$ cat config.mk
export PLATFORM = ihp-sg13g2
export DESIGN_NAME = stream_mux_nx1
export DESIGN_NICKNAME = d
export VERILOG_FILES = /design/src/rtl/stream_mux_pkg.sv /design/src/rtl/rr_arbiter.sv /design/src/rtl/stream_mux_nx1.sv
export SDC_FILE = /design/constraint.sdc
export NUM_CORES = 1
export LEC_CHECK = 0
export ABC_CLOCK_PERIOD_IN_PS = 1110
export CAP_MARGIN = 20
export CORE_AREA = 18 18 81 84
export DETAILED_ROUTE_END_ITERATION = 7
export DIE_AREA = 0 0 99 102
export DONT_BUFFER_PORTS = 1
export SYNTH_ARGS = -nofsm -noshare
export SYNTH_HDL_FRONTEND = slang
export SYNTH_HIERARCHICAL = 1
export SYNTH_SLANG_ARGS = --single-unit
$ cat constraint.sdc
create_clock -name clk -period 1.11 [get_ports clk]
set_input_delay 0.111 -clock clk [delete_from_list [all_inputs] [get_ports clk]]
set_output_delay 0.111 -clock clk [all_outputs]
set_load 0.01 [all_outputs]
$ cat src/rtl/stream_mux_pkg.sv
// Shared constants and helpers for the N:1 registered stream multiplexer.
package stream_mux_pkg;

  localparam int MODE_SEL = 0;
  localparam int MODE_RR  = 1;

  // Bounds for the slice helper: WIDTH <= MAX_W and N_CH*WIDTH <= MAX_BUS.
  localparam int MAX_W   = 64;
  localparam int MAX_BUS = 16 * MAX_W;

  function automatic int clog2_min1(input int n);
    int r;
    r = 1;
    for (int i = 1; i < 31; i++) begin
      if ((32'sd1 << i) < n) begin
        r = i + 1;
      end else begin
        r = r;
      end
    end
    return r;
  endfunction

  function automatic logic [MAX_W-1:0] ch_slice(input logic [MAX_BUS-1:0] bus,
                                                input int idx,
                                                input int width);
    return MAX_W'(bus >> (idx * width));
  endfunction

endpackage

$ cat src/rtl/rr_arbiter.sv
// Round-robin arbiter: searches from rr_ptr with wrap, and moves the pointer
// just past the winner whenever a transfer on the granted channel happens.
module rr_arbiter
  import stream_mux_pkg::*;
#(
  parameter int  N_CH = 4,
  localparam int CH_W = clog2_min1(N_CH)
) (
  input  logic            clk,
  input  logic            rst_n,
  input  logic [N_CH-1:0] req,
  input  logic            advance,
  output logic [N_CH-1:0] grant,
  output logic [CH_W-1:0] grant_idx
);

  logic [CH_W-1:0] rr_ptr_q;
  logic [CH_W-1:0] rr_ptr_d;
  logic [N_CH-1:0] grant_s;
  logic [CH_W-1:0] grant_idx_s;
  logic            found_s;
  logic [CH_W:0]   cand_s;
  logic [CH_W-1:0] cand_idx_s;

  // First requesting channel at or after rr_ptr, modulo N_CH.
  always_comb begin
    grant_s     = '0;
    grant_idx_s = '0;
    found_s     = 1'b0;
    cand_s      = '0;
    cand_idx_s  = '0;
    for (int k = 0; k < N_CH; k++) begin
      cand_s = {1'b0, rr_ptr_q} + (CH_W+1)'(k);
      if (cand_s >= (CH_W+1)'(N_CH)) begin
        cand_s = cand_s - (CH_W+1)'(N_CH);
      end else begin
        cand_s = cand_s;
      end
      cand_idx_s = cand_s[CH_W-1:0];
      if (!found_s && req[cand_idx_s]) begin
        found_s             = 1'b1;
        grant_s[cand_idx_s] = 1'b1;
        grant_idx_s         = cand_idx_s;
      end else begin
        found_s = found_s;
      end
    end
  end

  // Pointer moves only on a real transfer, so stalls and idle cycles keep it.
  always_comb begin
    rr_ptr_d = rr_ptr_q;
    if (advance && found_s) begin
      if (grant_idx_s == CH_W'(N_CH - 1)) begin
        rr_ptr_d = '0;
      end else begin
        rr_ptr_d = grant_idx_s + CH_W'(1);
      end
    end else begin
      rr_ptr_d = rr_ptr_q;
    end
  end

  // Pointer register.
  always_ff @(posedge clk or negedge rst_n) begin
    if (!rst_n) begin
      rr_ptr_q <= '0;
    end else begin
      rr_ptr_q <= rr_ptr_d;
    end
  end

  assign grant     = grant_s;
  assign grant_idx = grant_idx_s;

endmodule

$ cat src/rtl/stream_mux_nx1.sv
// N:1 valid/ready stream multiplexer with one output register stage; channel
// choice is either an external select or round-robin over valid channels.
module stream_mux_nx1
  import stream_mux_pkg::*;
#(
  parameter int  N_CH  = 4,
  parameter int  WIDTH = 8,
  parameter int  MODE  = MODE_SEL,
  localparam int CH_W  = clog2_min1(N_CH)
) (
  input  logic                  clk,
  input  logic                  rst_n,
  input  logic [N_CH*WIDTH-1:0] in_data,
  input  logic [N_CH-1:0]       in_valid,
  output logic [N_CH-1:0]       in_ready,
  input  logic [CH_W-1:0]       sel,
  output logic [WIDTH-1:0]      out_data,
  output logic [CH_W-1:0]       out_ch,
  output logic                  out_valid,
  input  logic                  out_ready
);

  logic [N_CH-1:0]  grant_s;
  logic [CH_W-1:0]  grant_idx_s;
  logic             free_s;
  logic             take_s;

  logic [WIDTH-1:0] out_data_q;
  logic [WIDTH-1:0] out_data_d;
  logic [CH_W-1:0]  out_ch_q;
  logic [CH_W-1:0]  out_ch_d;
  logic             out_valid_q;
  logic             out_valid_d;

  generate
    if (MODE == MODE_RR) begin : g_rr
      logic sel_unused_s;
      assign sel_unused_s = ^sel;

      rr_arbiter #(
        .N_CH (N_CH)
      ) u_arb (
        .clk       (clk),
        .rst_n     (rst_n),
        .req       (in_valid),
        .advance   (take_s),
        .grant     (grant_s),
        .grant_idx (grant_idx_s)
      );
    end else begin : g_sel
      // Out-of-range select grants nothing, leaving the whole block idle.
      always_comb begin
        grant_s     = '0;
        grant_idx_s = sel;
        if (int'(sel) < N_CH) begin
          grant_s[sel] = in_valid[sel];
        end else begin
          grant_s = '0;
        end
      end
    end
  endgenerate

  // Ready is gated by reset so no producer sees a handshake while held in reset.
  assign free_s   = ~out_valid_q | out_ready;
  assign in_ready = grant_s & {N_CH{free_s & rst_n}};
  assign take_s   = |(in_valid & in_ready);

  // Output stage: load on input transfer, drop valid on a drain with no reload.
  always_comb begin
    out_valid_d = out_valid_q;
    out_data_d  = out_data_q;
    out_ch_d    = out_ch_q;
    if (take_s) begin
      out_valid_d = 1'b1;
      out_data_d  = WIDTH'(ch_slice(MAX_BUS'(in_data), int'(grant_idx_s), WIDTH));
      out_ch_d    = grant_idx_s;
    end else if (out_ready) begin
      out_valid_d = 1'b0;
    end else begin
      out_valid_d = out_valid_q;
    end
  end

  // Output register.
  always_ff @(posedge clk or negedge rst_n) begin
    if (!rst_n) begin
      out_valid_q <= 1'b0;
      out_data_q  <= '0;
      out_ch_q    <= '0;
    end else begin
      out_valid_q <= out_valid_d;
      out_data_q  <= out_data_d;
      out_ch_q    <= out_ch_d;
    end
  end

  assign out_data  = out_data_q;
  assign out_ch    = out_ch_q;
  assign out_valid = out_valid_q;

endmodule

$ cat ihp-sg13g2_excerpts/config.mk
# Excerpt of ihp-sg13g2/config.mk
# The design's config.mk overrides what is set with ?=.
export DONT_USE_CELLS += \
sg13g2_lgcp_1 \
sg13g2_sighold \
sg13g2_slgcp_1 \
sg13g2_dfrbp_2
export IO_PLACER_V ?= Metal2
export IO_PLACER_H ?= Metal3
export MIN_ROUTING_LAYER    ?= Metal2
export MAX_ROUTING_LAYER    ?= Metal5
$ cat ihp-sg13g2_excerpts/tech.lef
# Excerpt of ihp-sg13g2/lef/sg13g2_tech.lef
LAYER Metal1
  TYPE ROUTING ;
  DIRECTION HORIZONTAL ;
  PITCH 0.42 ;
  WIDTH 0.16 ;
END Metal1
LAYER Metal2
  TYPE ROUTING ;
  DIRECTION VERTICAL ;
  PITCH 0.48 ;
  WIDTH 0.20 ;
END Metal2
LAYER Metal3
  TYPE ROUTING ;
  DIRECTION HORIZONTAL ;
  PITCH 0.42 ;
  WIDTH 0.20 ;
END Metal3
LAYER Metal4
  TYPE ROUTING ;
  DIRECTION VERTICAL ;
  PITCH 0.48 ;
  WIDTH 0.20 ;
END Metal4
LAYER Metal5
  TYPE ROUTING ;
  DIRECTION HORIZONTAL ;
  PITCH 0.42 ;
  WIDTH 0.20 ;
END Metal5
# Excerpt of ihp-sg13g2/lef/sg13g2_stdcell.lef
SITE CoreSite
  CLASS CORE ;
  SIZE 0.48 BY 3.78 ;
END CoreSite
$ cat ihp-sg13g2_excerpts/setRC.tcl
# Excerpt of ihp-sg13g2/setRC.tcl
# Resistance in kohm and capacitance in pF, per um of wire. Final timing uses extracted values instead.
set_layer_rc -layer Metal2 -resistance 2.53519E-03 -capacitance 1.69121E-04
set_layer_rc -layer Metal3 -resistance 1.54329E-03 -capacitance 1.82832E-04
set_layer_rc -layer Metal4 -resistance 6.31424E-04 -capacitance 1.66454E-04
set_layer_rc -layer Metal5 -resistance 6.84051E-04 -capacitance 8.57431E-05
set_wire_rc -signal -resistance 2.07259E-03 -capacitance 1.73072E-04
set_wire_rc -clock -resistance 2.48603E-03 -capacitance 1.44812E-04
$ cat ihp-sg13g2_excerpts/cells.lib
/* Parts of the Liberty data used for synthesis and timing (excerpt, values as in the source).
   Cells: for some kinds of gate, the type with the most total area after synthesis of the first
   run. Some cells of the worst setup path after layout of the first run are included. Some of that
   path's arcs have their delay table, with only the index points near the path's slews and loads.
   Of an arc's conditions, only those that set its delay on the path are kept. The other tables are
   samples, cut to their first index points. Everything else is left out. */
/* ihp-sg13g2/lib/sg13g2_stdcell_typ_1p20V_25C.lib */
library (sg13g2_stdcell_typ_1p20V_25C) {
  delay_model : table_lookup;
  capacitive_load_unit (1,pf);
  leakage_power_unit : "1pW";
  time_unit : "1ns";
  voltage_unit : "1V";
  input_threshold_pct_fall : 50;
  input_threshold_pct_rise : 50;
  nom_temperature : 25;
  nom_voltage : 1.2;
  output_threshold_pct_fall : 50;
  output_threshold_pct_rise : 50;
  slew_lower_threshold_pct_fall : 20;
  slew_lower_threshold_pct_rise : 20;
  slew_upper_threshold_pct_fall : 80;
  slew_upper_threshold_pct_rise : 80;
  operating_conditions (sg13g2_stdcell_typ_1p20V_25C) {
    process : 1;
    temperature : 25;
    voltage : 1.2;
  }
  lu_table_template (TIMING_DELAY_7x7ds1) {
    variable_1 : input_net_transition;
    variable_2 : total_output_net_capacitance;
  }
  power_lut_template (passive_POWER_7x1ds1) {
    variable_1 : input_transition_time;
  }
  cell (sg13g2_buf_1) {
    area : 7.2576;
    pin (X) {
      direction : "output";
      function : "A";
      timing () {
        related_pin : "A";
        timing_sense : positive_unate;
        timing_type : combinational;
        cell_rise (TIMING_DELAY_7x7ds1) {
          index_1 ("0.0966, 0.174");
          index_2 ("0.001, 0.0234");
          values ( \
            "0.0829743, 0.149228", \
            "0.103788, 0.170779" \
          );
        }
      }
    }
    pin (A) {
      direction : "input";
      capacitance : 0.00226339;
    }
  }
  cell (sg13g2_buf_8) {
    area : 23.5872;
    cell_leakage_power : 692.69;
    pin (X) {
      direction : "output";
      function : "A";
    }
    pin (A) {
      direction : "input";
      capacitance : 0.00856578;
    }
  }
  cell (sg13g2_dfrbpq_1) {
    area : 48.9888;
    cell_leakage_power : 510.516;
    pin (Q) {
      direction : "output";
      function : "IQ";
      timing () {
        related_pin : "CLK";
        timing_sense : non_unate;
        timing_type : rising_edge;
        cell_fall (TIMING_DELAY_7x7ds1) {
          index_1 ("0.0186, 0.0966");
          index_2 ("0.001, 0.0234");
          values ( \
            "0.154285, 0.209118", \
            "0.191894, 0.246853" \
          );
        }
      }
    }
    pin (CLK) {
      direction : "input";
      capacitance : 0.00276968;
      internal_power () {
        rise_power (passive_POWER_7x1ds1) {
          index_1 ("0.0186, 0.0966");
          values ( \
            "0.0110468, 0.0106605" \
          );
        }
      }
    }
    pin (D) {
      direction : "input";
      capacitance : 0.00141962;
    }
    pin (RESET_B) {
      direction : "input";
      capacitance : 0.00508666;
    }
    ff (IQ,IQN) {
      clear : "RESET_B'";
      clocked_on : "CLK";
      next_state : "D";
    }
  }
  cell (sg13g2_mux2_1) {
    area : 18.144;
    pin (X) {
      direction : "output";
      function : "(!S*A0)+(S*A1)";
      timing () {
        related_pin : "S";
        timing_sense : negative_unate;
        timing_type : combinational;
        when : "(A0 * !A1)";
        cell_fall (TIMING_DELAY_7x7ds1) {
          index_1 ("0.0186, 0.0966");
          index_2 ("0.001, 0.0234, 0.039");
          values ( \
            "0.138607, 0.204684, 0.240811", \
            "0.171992, 0.237997, 0.274246" \
          );
        }
      }
    }
    pin (A0) {
      direction : "input";
      capacitance : 0.00278055;
    }
    pin (A1) {
      direction : "input";
      capacitance : 0.00288461;
    }
    pin (S) {
      direction : "input";
      capacitance : 0.00505031;
    }
  }
  cell (sg13g2_mux4_1) {
    area : 38.1024;
    cell_leakage_power : 464.975;
    pin (X) {
      direction : "output";
      function : "(A0*(!S0*!S1))+(A1*(S0*!S1))+(A2*(!S0*S1))+(A3*(S0*S1))";
    }
    pin (A0) {
      direction : "input";
      capacitance : 0.0027824;
    }
    pin (A1) {
      direction : "input";
      capacitance : 0.00275974;
    }
    pin (A2) {
      direction : "input";
      capacitance : 0.00278105;
    }
    pin (A3) {
      direction : "input";
      capacitance : 0.00284281;
    }
    pin (S0) {
      direction : "input";
      capacitance : 0.00824878;
    }
    pin (S1) {
      direction : "input";
      capacitance : 0.00501805;
    }
  }
  cell (sg13g2_nand2_1) {
    area : 7.2576;
    cell_leakage_power : 81.2456;
    pin (Y) {
      direction : "output";
      function : "!(A*B)";
    }
    pin (A) {
      direction : "input";
      capacitance : 0.00288593;
    }
    pin (B) {
      direction : "input";
      capacitance : 0.00297812;
    }
  }
  cell (sg13g2_nand2b_2) {
    area : 14.5152;
    pin (Y) {
      direction : "output";
      function : "!(!A_N*B)";
      timing () {
        related_pin : "B";
        timing_sense : negative_unate;
        timing_type : combinational;
        cell_rise (TIMING_DELAY_7x7ds1) {
          index_1 ("0.0186, 0.0966, 0.174");
          index_2 ("0.001, 0.0468, 0.078");
          values ( \
            "0.0202435, 0.0865096, 0.129812", \
            "0.0386663, 0.129232, 0.174052", \
            "0.0476274, 0.162803, 0.213004" \
          );
        }
      }
    }
    pin (A_N) {
      direction : "input";
      capacitance : 0.00219968;
    }
    pin (B) {
      direction : "input";
      capacitance : 0.00561566;
    }
  }
}
The excerpt's cells in the synthesized netlist of the first run
{ "synth_cells_by_type": {"columns": ["lib_cell", "count", "total_area_um2"], "rows": [
  ["dfrbpq_1", 11, 538.9],
  ["mux4_1", 8, 304.8],
  ["mux2_1", 10, 181.4],
  ["buf_8", 2, 47.2],
  ["nand2_1", 3, 21.8],
  ["nand2b_2", 1, 14.5],
  ["buf_1", 1, 7.3],
  ["other types (8)", 14, 116.1],
  ["total", 50, 1232.0]
]} }

Slew, load and delay along the final worst setup path of the first run
Extracted parasitics: loads include the wires, and delays are computed at the effective capacitance, not at the whole load.
{ "layout_path_start": {"kind": "reg-to-reg", "launch_clock_arrival_ns": 0.1628} }
{ "layout_path_arcs": {"columns": ["lib_cell", "arc", "edges", "wire_delay_in_ns", "in_slew_ns", "load_cap_pF", "cell_delay_ns"], "rows": [
  ["dfrbpq_1", "CLK to Q", "rise to fall", 0.0000, 0.0627, 0.0201, 0.2222],
  ["nand2b_2", "B to Y", "fall to rise", 0.0002, 0.0693, 0.0177, 0.0619],
  ["nand4_1", "C to Y", "rise to fall", 0.0004, 0.0525, 0.0098, 0.1611],
  ["o21ai_1", "B1 to Y", "fall to rise", 0.0001, 0.1393, 0.0118, 0.1099],
  ["buf_1", "A to X", "rise to rise", 0.0001, 0.1481, 0.0141, 0.1357],
  ["mux2_1", "S to X", "rise to fall", 0.0001, 0.0677, 0.0019, 0.1623]
]} }
{ "layout_capture": {"t_arrival_ns": 1.0168, "t_required_ns": 1.1665, "path_slack_ns": 0.1497} }

==> flow_summary.json, run 1 <==
{
  "status": "completed",
  "io_pins": 56,
  "p_per_area_nw_per_um2": 808,
  "ff2ff_path_depth": 5,
  "totalWireLength_um": 2890,
  "area_delta_synth_final_pct": 1.91,
  "grt_pass1_vias": 503,
  "hold_class": "input pin to asynchronous set/reset pin",
  "syn_nets": 91,
  "yosys.area.top_type_share": 0.437,
  "cts_tree": "done",
  "timing_hold_violations_final": 0,
  "grt_use_metal2": 0.0954,
  "cts_buffer_depth": 2,
  "synth-seq-area-share": 0.437,
  "metal3_usage": 0.0669,
  "clk_latency_ns": 0.16,
  "postCtsSetupBuffers": 0,
  "clkPwrFrac": 0.134,
  "ant_nets": 0,
  "synth_commonest_cells": "dfrbpq_1 (11), mux2_1 (10), mux4_1 (8), nand2_1 (3), nor2_1 (3)",
  "wl_metal4_um": 3,
  "ys.flop_type": "dfrbpq_1",
  "p_seq_frac": 0.734,
  "synth_top_area_cell": "dfrbpq_1",
  "tightestPinTransition_ns": 0.192,
  "htree_num_levels": 1,
  "setup_viol": 0,
  "combPwrFrac": 0.132,
  "via_count": 429,
  "portBuffers": 0,
  "switchingPower_uw": 186,
  "hold_buffers": 0,
  "switching_share": 0.183,
  "fin_total_pwr_uw": 1010,
  "drive_above_1_share": 0.0909,
  "die_h_um": 102,
  "period_share": 0.865,
  "overflow": 0,
  "die_x_um": 99,
  "netlist_instances": 50,
  "start_util": 0.307,
  "setup.worst_path.class": "register to register",
  "cap_violations": 0,
  "grt_use_total": 0.0399,
  "cell_internal_pwr_uw": 828,
  "final_nets": 97,
  "drv_slew": 0,
  "core.rowCount": 17,
  "synth_area_um2": 1230,
  "grt_util_metal4": 0,
  "antenna_found_initial": 0,
  "crit_fanout": 3,
  "synth.most_common_cell": "dfrbpq_1",
  "nWellTaps": 0,
  "metal3_length_um": 1430,
  "cp-end-kind": "register",
  "grt_busiest_layer": "Metal2",
  "cts_sinks": 11,
  "critPathLaunchType": "register",
  "drt_pass1_iterations": 2,
  "ys_ff_latch": 11,
  "worstPathRequired_ns": 1.17,
  "r2r_setup_slack_ns": 0.15,
  "fillers": 255,
  "viasPerCell": 7.80,
  "synth_area_leaders": "dfrbpq_1 (44%), mux4_1 (25%), mux2_1 (15%)",
  "rsz0062_at_grt": "no",
  "drc": 0,
  "fin_skew_ns": 0.00263,
  "min_period_ns": 0.960,
  "syn-mean-instance-area_um2": 24.6,
  "root_buffer": "buf_2",
  "irDropWorstVdd_uv": 2660,
  "place_hpwl_um": 2480,
  "num_antenna_cells": 0,
  "crit_arrival_ns": 1.02,
  "leakage_uw": 0.179,
  "cts_resized": 0,
  "grt_max_degree": 15,
  "die_area_um2": 10100,
  "grt_pass1_wl_um": 4170,
  "reg2reg_to": "out_data[1]",
  "place.gp.congestion": 0.535,
  "drt-metal2-wl_um": 1450,
  "clk_pin_slew_ns": 0.06,
  "setup-tns-final_ns": 0,
  "ys.warnings.count": 3,
  "yosys.cell_types.count": 15,
  "core-area_um2": 4010,
  "wl_per_cell_um": 52.5,
  "drv_fanout": 0,
  "fmax_ghz": 1.04,
  "r2r-start": "out_valid",
  "cts_made_buffers": 3,
  "relSlewSlack": 0.923,
  "drtIter0Drc": 29
}
## flip-flops by register name, summed over array words and instances (netlist names)
register   flops
out_ch         2
out_data       8
out_valid      1
## power groups by stage
stage,clock (µW),combinational [µW],sequential [µW]
floorplan,0,133,730
global placement,0,132,757
detailed placement,0,135,761
CTS,143,135,752
global route,158,145,758
finish,136,134,744
## cell usage in the layout, fill, tap and decap left out, drive strengths merged
cell / count
dfrbpq: 11
mux2: 10
mux4: 8
buf: 7
nor2: 3
inv: 3
nand2: 3
nand2b: 3
nand3: 2
o21ai: 2
nor3: 1
and2: 1
nand4: 1
## worst max-delay path, stage by stage (launching register included)
cell	delay, ns
dfrbpq_1	0.22
nand2b_2	0.06
nand4_1	0.16
o21ai_1	0.11
buf_1	0.14
mux2_1	0.16
## final cells by class
| cell class | instances | area (µm²) | area share |
|---|---|---|---|
| clock buffers | 3 | 27.2 | 0.0217 |
| clock inverters | 1 | 5.44 | 0.00434 |
| inverters | 2 | 10.9 | 0.00867 |
| multi-input cells | 34 | 628 | 0.500 |
| flip-flops and latches | 11 | 539 | 0.429 |
| repair buffers | 4 | 45.4 | 0.0361 |
## routing by layer
| layer | share of wire | vias up |
|---|---|---|
| Metal5 | 0 | - |
| Metal3 | 0.50 | 2 |
| Metal1 | - | 216 |
| Metal4 | 0.0010 | 0 |
| Metal2 | 0.50 | 211 |
## worst max-delay path by stage
| stage | from | to | slack, ns | cells after the start |
|---|---|---|---|---|
| global placement | out_valid | out_data[1] | 0.17 | 5 |
| global route | out_valid | out_data[6] | 0.06 | 5 |
| finish | out_valid | out_data[1] | 0.15 | 5 |
| detailed placement | out_valid | out_data[1] | 0.16 | 5 |
| floorplan | out_valid | out_ch[1] | 0.19 | 5 |
| CTS | out_valid | in_ready[0] | 0.13 | 4 |
## through the flow
step                instance area [µm²]  instances  hold WS, ns  worst slack (ns)  utilization
detailed placement                 1220         51        0.214             0.165        0.305
CTS                                1260         55       0.0373             0.129        0.313
finish                             1260         55       0.0387             0.150        0.313
floorplan                          1230         50        0.208             0.188            -
global placement                   1220         51        0.214             0.169        0.305
global route                       1260         55       0.0215            0.0559        0.313
## logic make-up after synthesis
group / count (synthesis) / synth area share
AO/OA/AOI/OAI: 2 / 0.0147
buffers and inverters: 5 / 0.0530
flip-flops: 11 / 0.437
multiplexers: 18 / 0.395
AND/OR/NAND/NOR: 14 / 0.100
Note: power is estimated with default switching activity, not from simulation.
==> run 2: changes to the inputs <==
--- a/config.mk
+++ b/config.mk
@@ -5,7 +5,7 @@
 export SDC_FILE = /design/constraint.sdc
 export NUM_CORES = 1
 export LEC_CHECK = 0
-export ABC_CLOCK_PERIOD_IN_PS = 1110
+export ABC_CLOCK_PERIOD_IN_PS = 800
 export CAP_MARGIN = 20
 export CORE_AREA = 18 18 81 84
 export DETAILED_ROUTE_END_ITERATION = 7
==> constraint.sdc (replaced) <==
create_clock -name clk -period 0.8 [get_ports clk]
set_input_delay 0.08 -clock clk [delete_from_list [all_inputs] [get_ports clk]]
set_output_delay 0.08 -clock clk [all_outputs]
set_load 0.05 [all_outputs]
==> run 2 against run 1 <==
  * The run now ends with negative setup slack unresolved
  * Combinational power increased to 4.3 times the previous value
  * Non-clock buffer count increased by 27
  * Count of clock-buffer cells in the layout is the same
  * Largest power group unchanged
==> flow_summary.json, run 2 (synthesized netlist as in run 1, its figures left out) <==
{
  "failed_checks": "negative setup slack",
  "leakage_uw": 0.166,
  "design_area_um2": 1540,
  "htree_num_levels": 1,
  "cts_buffer_depth": 2,
  "layout_commonest_cell": "buf_1",
  "die_area_um2": 10100,
  "totalWireLength_um": 3140,
  "clk_latency_ns": 0.16,
  "fin_total_pwr_uw": 1730,
  "grt_use_total": 0.0430,
  "setup_slack_ns": -0.132,
  "wl_per_cell_um": 38.2,
  "r2r-start": "out_valid",
  "drv_fanout": 0,
  "clk_pin_slew_ns": 0.06,
  "ff2ff_path_depth": 5,
  "grt_pass1_vias": 562,
  "drv_slew": 0,
  "portBuffers": 0,
  "cts_tree": "done",
  "hold_depth": 1,
  "critPathMaxStageDelay_ns": 0.20,
  "setup.worst_path.class": "register to register",
  "via_count": 500,
  "setup-tns-final_ns": -1.47,
  "timing_hold_violations_final": 0,
  "rsz0062_at_grt": "yes",
  "cts_sinks": 11,
  "cap_violations": 0,
  "crit_arrival_ns": 0.98,
  "critical-path-slowest-cell": "dfrbpq_2",
  "fillers": 242,
  "period_share": 1.17,
  "core-area_um2": 4010,
  "overflow": 0,
  "drive_above_1_share": 0.195,
  "irDropWorstVdd_uv": 4500,
  "place.gp.congestion": 0.518,
  "die_h_um": 102,
  "relSlewSlack": 0.906,
  "hold_class": "input pin to register",
  "grt_pass1_wl_um": 4480,
  "placement.cell_area_um2": 1430,
  "cp-end-kind": "register",
  "mostFrequentLayoutCells": "buf_1 (22), mux2_1 (10), dfrbpq_1 (10)",
  "setup_viol": 14,
  "die_x_um": 99,
  "nWellTaps": 0,
  "drtIter0Drc": 16,
  "root_buffer": "buf_2",
  "r2r_setup_slack_ns": -0.13,
  "dpl_worst_slack_ns": -0.134,
  "reg2reg_to": "out_data[1]",
  "ant_nets": 0,
  "critPathLaunchType": "register",
  "drc": 0,
  "start_util": 0.307,
  "grt_max_degree": 15,
  "min_period_ns": 0.932,
  "viasPerCell": 6.10,
  "final_nets": 124,
  "drt_pass1_iterations": 2,
  "area_delta_synth_final_pct": 25.3,
  "io_pins": 56,
  "antenna_found_initial": 0,
  "final_util": 0.385,
  "min_to": "out_ch[1]",
  "place_hpwl_um": 2620,
  "fin_skew_ns": 0.00346,
  "tightestPinTransition_ns": 0.235,
  "worstHoldStart": "sel[1]",
  "core.rowCount": 17,
  "fmax_ghz": 1.07,
  "p_per_area_nw_per_um2": 1120,
  "cts_made_buffers": 3,
  "largest_register_ffs": 8,
  "cp_cell_sequence": "nand2b_2 > nand3_1 > o21ai_1 > buf_2 > mux2_1",
  "num_antenna_cells": 0,
  "crit_fanout": 5,
  "worstPathRequired_ns": 0.85,
  "status": "complete, but fails checks"
}
run 2: changes by cell type in the layout (fill, tap and decap cells not counted), moves of 2 or more:
cell	delta
buf_1	+19
buf_2	+3
buf_8	+3
dlygate4sd3_1	+2
nor2_1	-3
nor2_2	+3
run 2: critical path, delay by kind of cell, from the launching register on:
| kind | cells | cell delay (ns) |
|---|---|---|
| AOI/OAI and AO/OA | 1 | 0.15 |
| buffers and inverters | 1 | 0.15 |
| DFF | 1 | 0.20 |
| muxes | 1 | 0.17 |
| and+or+nand+nor | 2 | 0.14 |
run 2: worst max-delay path by stage:
stage          slack, ns      start          end  cells past startpoint
2_1_floorplan      -0.18  out_valid    out_ch[1]                      5
3_3_place_gp       -0.06     sel[1]  out_data[1]                      5
3_5_place_dp       -0.13     sel[1]  out_data[1]                      5
4_1_cts            -0.14  out_valid  out_data[1]                      5
5_1_grt            -0.20  out_valid  out_data[0]                      5
6_report           -0.13  out_valid  out_data[1]                      5
run 2: power by group:
part | internal [µW] | switching (µW)
logic | 206 | 364
clock network | 78.6 | 110
registers | 930 | 42.7
run 2: what timing repair did:
action / CTS / global route
cloned: 0 / 0
hold endpoints to repair: 0 / 4
gates resized for setup: 3 / 0
hold buffers: 0 / 2
setup buffers: 4 / 2
endpoints found under the setup margin: 14 / 14
pin swaps: 7 / 2
run 2: through the flow:
step / instances / hold slack, ns
floorplan: 50 / 0.177
global placement: 70 / 0.184
detailed placement: 70 / 0.183
CTS: 78 / 0.0141
global route: 82 / 0.0430
finish: 82 / 0.0479
run 2: area by class of cell:
class / instances / area [µm²] / area share
inverter: 2 / 10.9 / 0.00705
sequential: 11 / 541 / 0.350
clock buffer: 3 / 27.2 / 0.0176
timing repair buffer: 31 / 314 / 0.203
clock inverter: 1 / 5.44 / 0.00353
multi-input combinational: 34 / 646 / 0.418
run 2: routing by layer:
metal | track usage | routed length [µm] | vias up
Metal5 | 0 | 0 | -
Metal4 | 0 | 13 | 0
Metal3 | 0.0695 | 1530 | 4
Metal2 | 0.106 | 1590 | 227
Metal1 | - | - | 269
==> run 3: changes to the inputs <==
--- a/config.mk
+++ b/config.mk
@@ -11,6 +11,7 @@
 export DETAILED_ROUTE_END_ITERATION = 7
 export DIE_AREA = 0 0 99 102
 export DONT_BUFFER_PORTS = 1
+export REMOVE_ABC_BUFFERS = 1
 export SYNTH_ARGS = -nofsm -noshare
 export SYNTH_HDL_FRONTEND = slang
 export SYNTH_HIERARCHICAL = 1
==> run 3 against run 2 <==
  * The run ends with max-fanout violations, negative setup slack unresolved
  * Via count fell by 2.6%
  * Worst setup slack got worse by 0.0064 ns
  * Global-route usage fell by 0.10 points
  * Design area fell by 3.5%
  * Utilization fell by 1.4 points
  * Fmax fell by 0.68%
  * Sequential share of layout area rose by 1.3 points
  * Sequential power barely moved
  * Count of clock-buffer cells in the layout did not move
  * Largest power group unchanged
==> flow_summary.json, run 3 (synthesized netlist as in run 1, its figures left out) <==
{
  "period_share": 1.17,
  "critPathMaxStageDelay_ns": 0.20,
  "core.rowCount": 17,
  "ant_nets": 0,
  "antenna_found_initial": 0,
  "root_buffer": "buf_2",
  "cts_buffer_depth": 2,
  "fin_skew_ns": 0.00736,
  "setup-tns-final_ns": -1.49,
  "cts_made_buffers": 3,
  "switchingPower_uw": 516,
  "wl_per_cell_um": 40.7,
  "hold_depth": 1,
  "min_to": "out_ch[1]",
  "path_depth": 5,
  "cts_tree": "done",
  "finalHoldWorstSlack_ns": 0.0411,
  "cell_internal_pwr_uw": 1210,
  "cap_violations": 0,
  "die_area_um2": 10100,
  "r2r-start": "out_valid",
  "worstHoldStart": "sel[1]",
  "fmax_ghz": 1.07,
  "reg2reg_to": "out_data[6]",
  "setup.worst_path.class": "register to register",
  "overflow": 0,
  "core-area_um2": 4010,
  "place_hpwl_um": 2560,
  "switching_share": 0.299,
  "largest_register_ffs": 8,
  "area_delta_synth_final_pct": 20.9,
  "fin_total_pwr_uw": 1720,
  "crit_family": "flip-flops",
  "critical-path-slowest-cell": "dfrbpq_2",
  "grt_pass1_vias": 504,
  "num_antenna_cells": 0,
  "tightestPinTransition_ns": 0.301,
  "clk_pin_slew_ns": 0.06,
  "grt_pass1_wl_um": 4280,
  "cts_sinks": 11,
  "irDropWorstVdd_uv": 2780,
  "totalWireLength_um": 3050,
  "fillers": 249,
  "failed_checks": "max-fanout violations, negative setup slack",
  "ff2ff_path_depth": 5,
  "hold_class": "input pin to register",
  "relSlewSlack": 0.880,
  "grt_max_degree": 15,
  "final_nets": 117,
  "crit_arrival_ns": 0.99,
  "clkPwrFrac": 0.113,
  "htree_num_levels": 1,
  "io_pins": 56,
  "p_per_area_nw_per_um2": 1160,
  "drt_pass1_iterations": 6,
  "critical_path_buf_inv_count": 1,
  "cp-end-kind": "register",
  "crit_fanout": 7,
  "die_x_um": 99,
  "layout_commonest_cell": "buf_1",
  "status": "complete, but fails checks",
  "r2r_setup_slack_ns": -0.14,
  "worstPathRequired_ns": 0.85,
  "drv_fanout": 1,
  "rsz0062_at_grt": "yes",
  "leakage_uw": 0.168,
  "mostFrequentLayoutCells": "buf_1 (16), mux2_1 (10), dfrbpq_1 (10)",
  "grt_use_total": 0.0419,
  "drv_slew": 0,
  "critPathLaunchType": "register",
  "drc": 0,
  "drtIter0Drc": 26,
  "viasPerCell": 6.49,
  "setup_slack_ns": -0.139,
  "die_h_um": 102,
  "clk_latency_ns": 0.17,
  "place.gp.congestion": 0.512,
  "cp_cell_sequence": "nand2b_2 > nand3_1 > o21ai_1 > buf_4 > mux2_1",
  "multi_input_area_um2": 646,
  "nWellTaps": 0,
  "min_period_ns": 0.939,
  "drive_above_1_share": 0.213,
  "p_seq_frac": 0.564,
  "combPwrFrac": 0.324,
  "portBuffers": 0,
  "seq_area_um2": 541,
  "start_util": 0.307,
  "timing_hold_violations_final": 0,
  "setup_viol": 14,
  "via_count": 487
}
==> run 3: routing by layer <==
layer   up-vias  track usage  routed length [µm]
Metal5        -            0                   0
Metal4        0            0                  33
Metal3        9       0.0453                 964
Metal2      223        0.132                2060
Metal1      255            -                   -
==> run 3: how the worst max path moves through the flow <==
stage	startpoint	to	slack, ns
2_1_floorplan	out_valid	out_ch[1]	-0.50
3_3_place_gp	out_valid	out_data[0]	-0.07
3_5_place_dp	out_valid	out_data[2]	-0.15
4_1_cts	out_valid	in_ready[0]	-0.15
5_1_grt	out_valid	in_ready[0]	-0.22
6_report	out_valid	out_data[6]	-0.14
==> run 3: layout make-up <==
type,instances,area share
inverters,2,0.00731
repair buffers,24,0.174
clock buffers,3,0.0183
multi-input cells,34,0.434
flip-flops and latches,11,0.363
clock inverters,1,0.00365
==> run 3: worst register-to-register path, delay by kind of cell (launching register included) <==
family                 cells  stage delay [ns]
DFF                        1             0.20
and+or+nand+nor            2             0.15
muxes                      1             0.16
buffers and inverters      1             0.17
AOI/OAI and AO/OA          1             0.16
==> run 3: stage by stage <==
step / utilization / setup slack (ns) / cells / cell area, µm²
floorplan: - / -0.502 / 47 / 1180
global route: 0.371 / -0.223 / 75 / 1490
global placement: 0.346 / -0.0680 / 67 / 1390
CTS: 0.363 / -0.145 / 72 / 1460
detailed placement: 0.346 / -0.145 / 67 / 1390
finish: 0.371 / -0.139 / 75 / 1490
==> run 3: what timing repair did <==
action,CTS,global route
gates cloned,0,0
endpoints found under the setup margin,14,14
hold buffers,0,1
pin swaps,6,3
hold endpoints to repair,0,11
setup buffers,1,2
gates resized for setup,6,2
==> run 3: power groups by stage <==
stage	clock network (µW)	logic [µW]	registers [µW]
after floorplan	0	167	1230
after global placement	0	541	988
after detailed placement	0	546	987
after CTS	201	552	975
after global routing	230	583	989
final	194	558	972
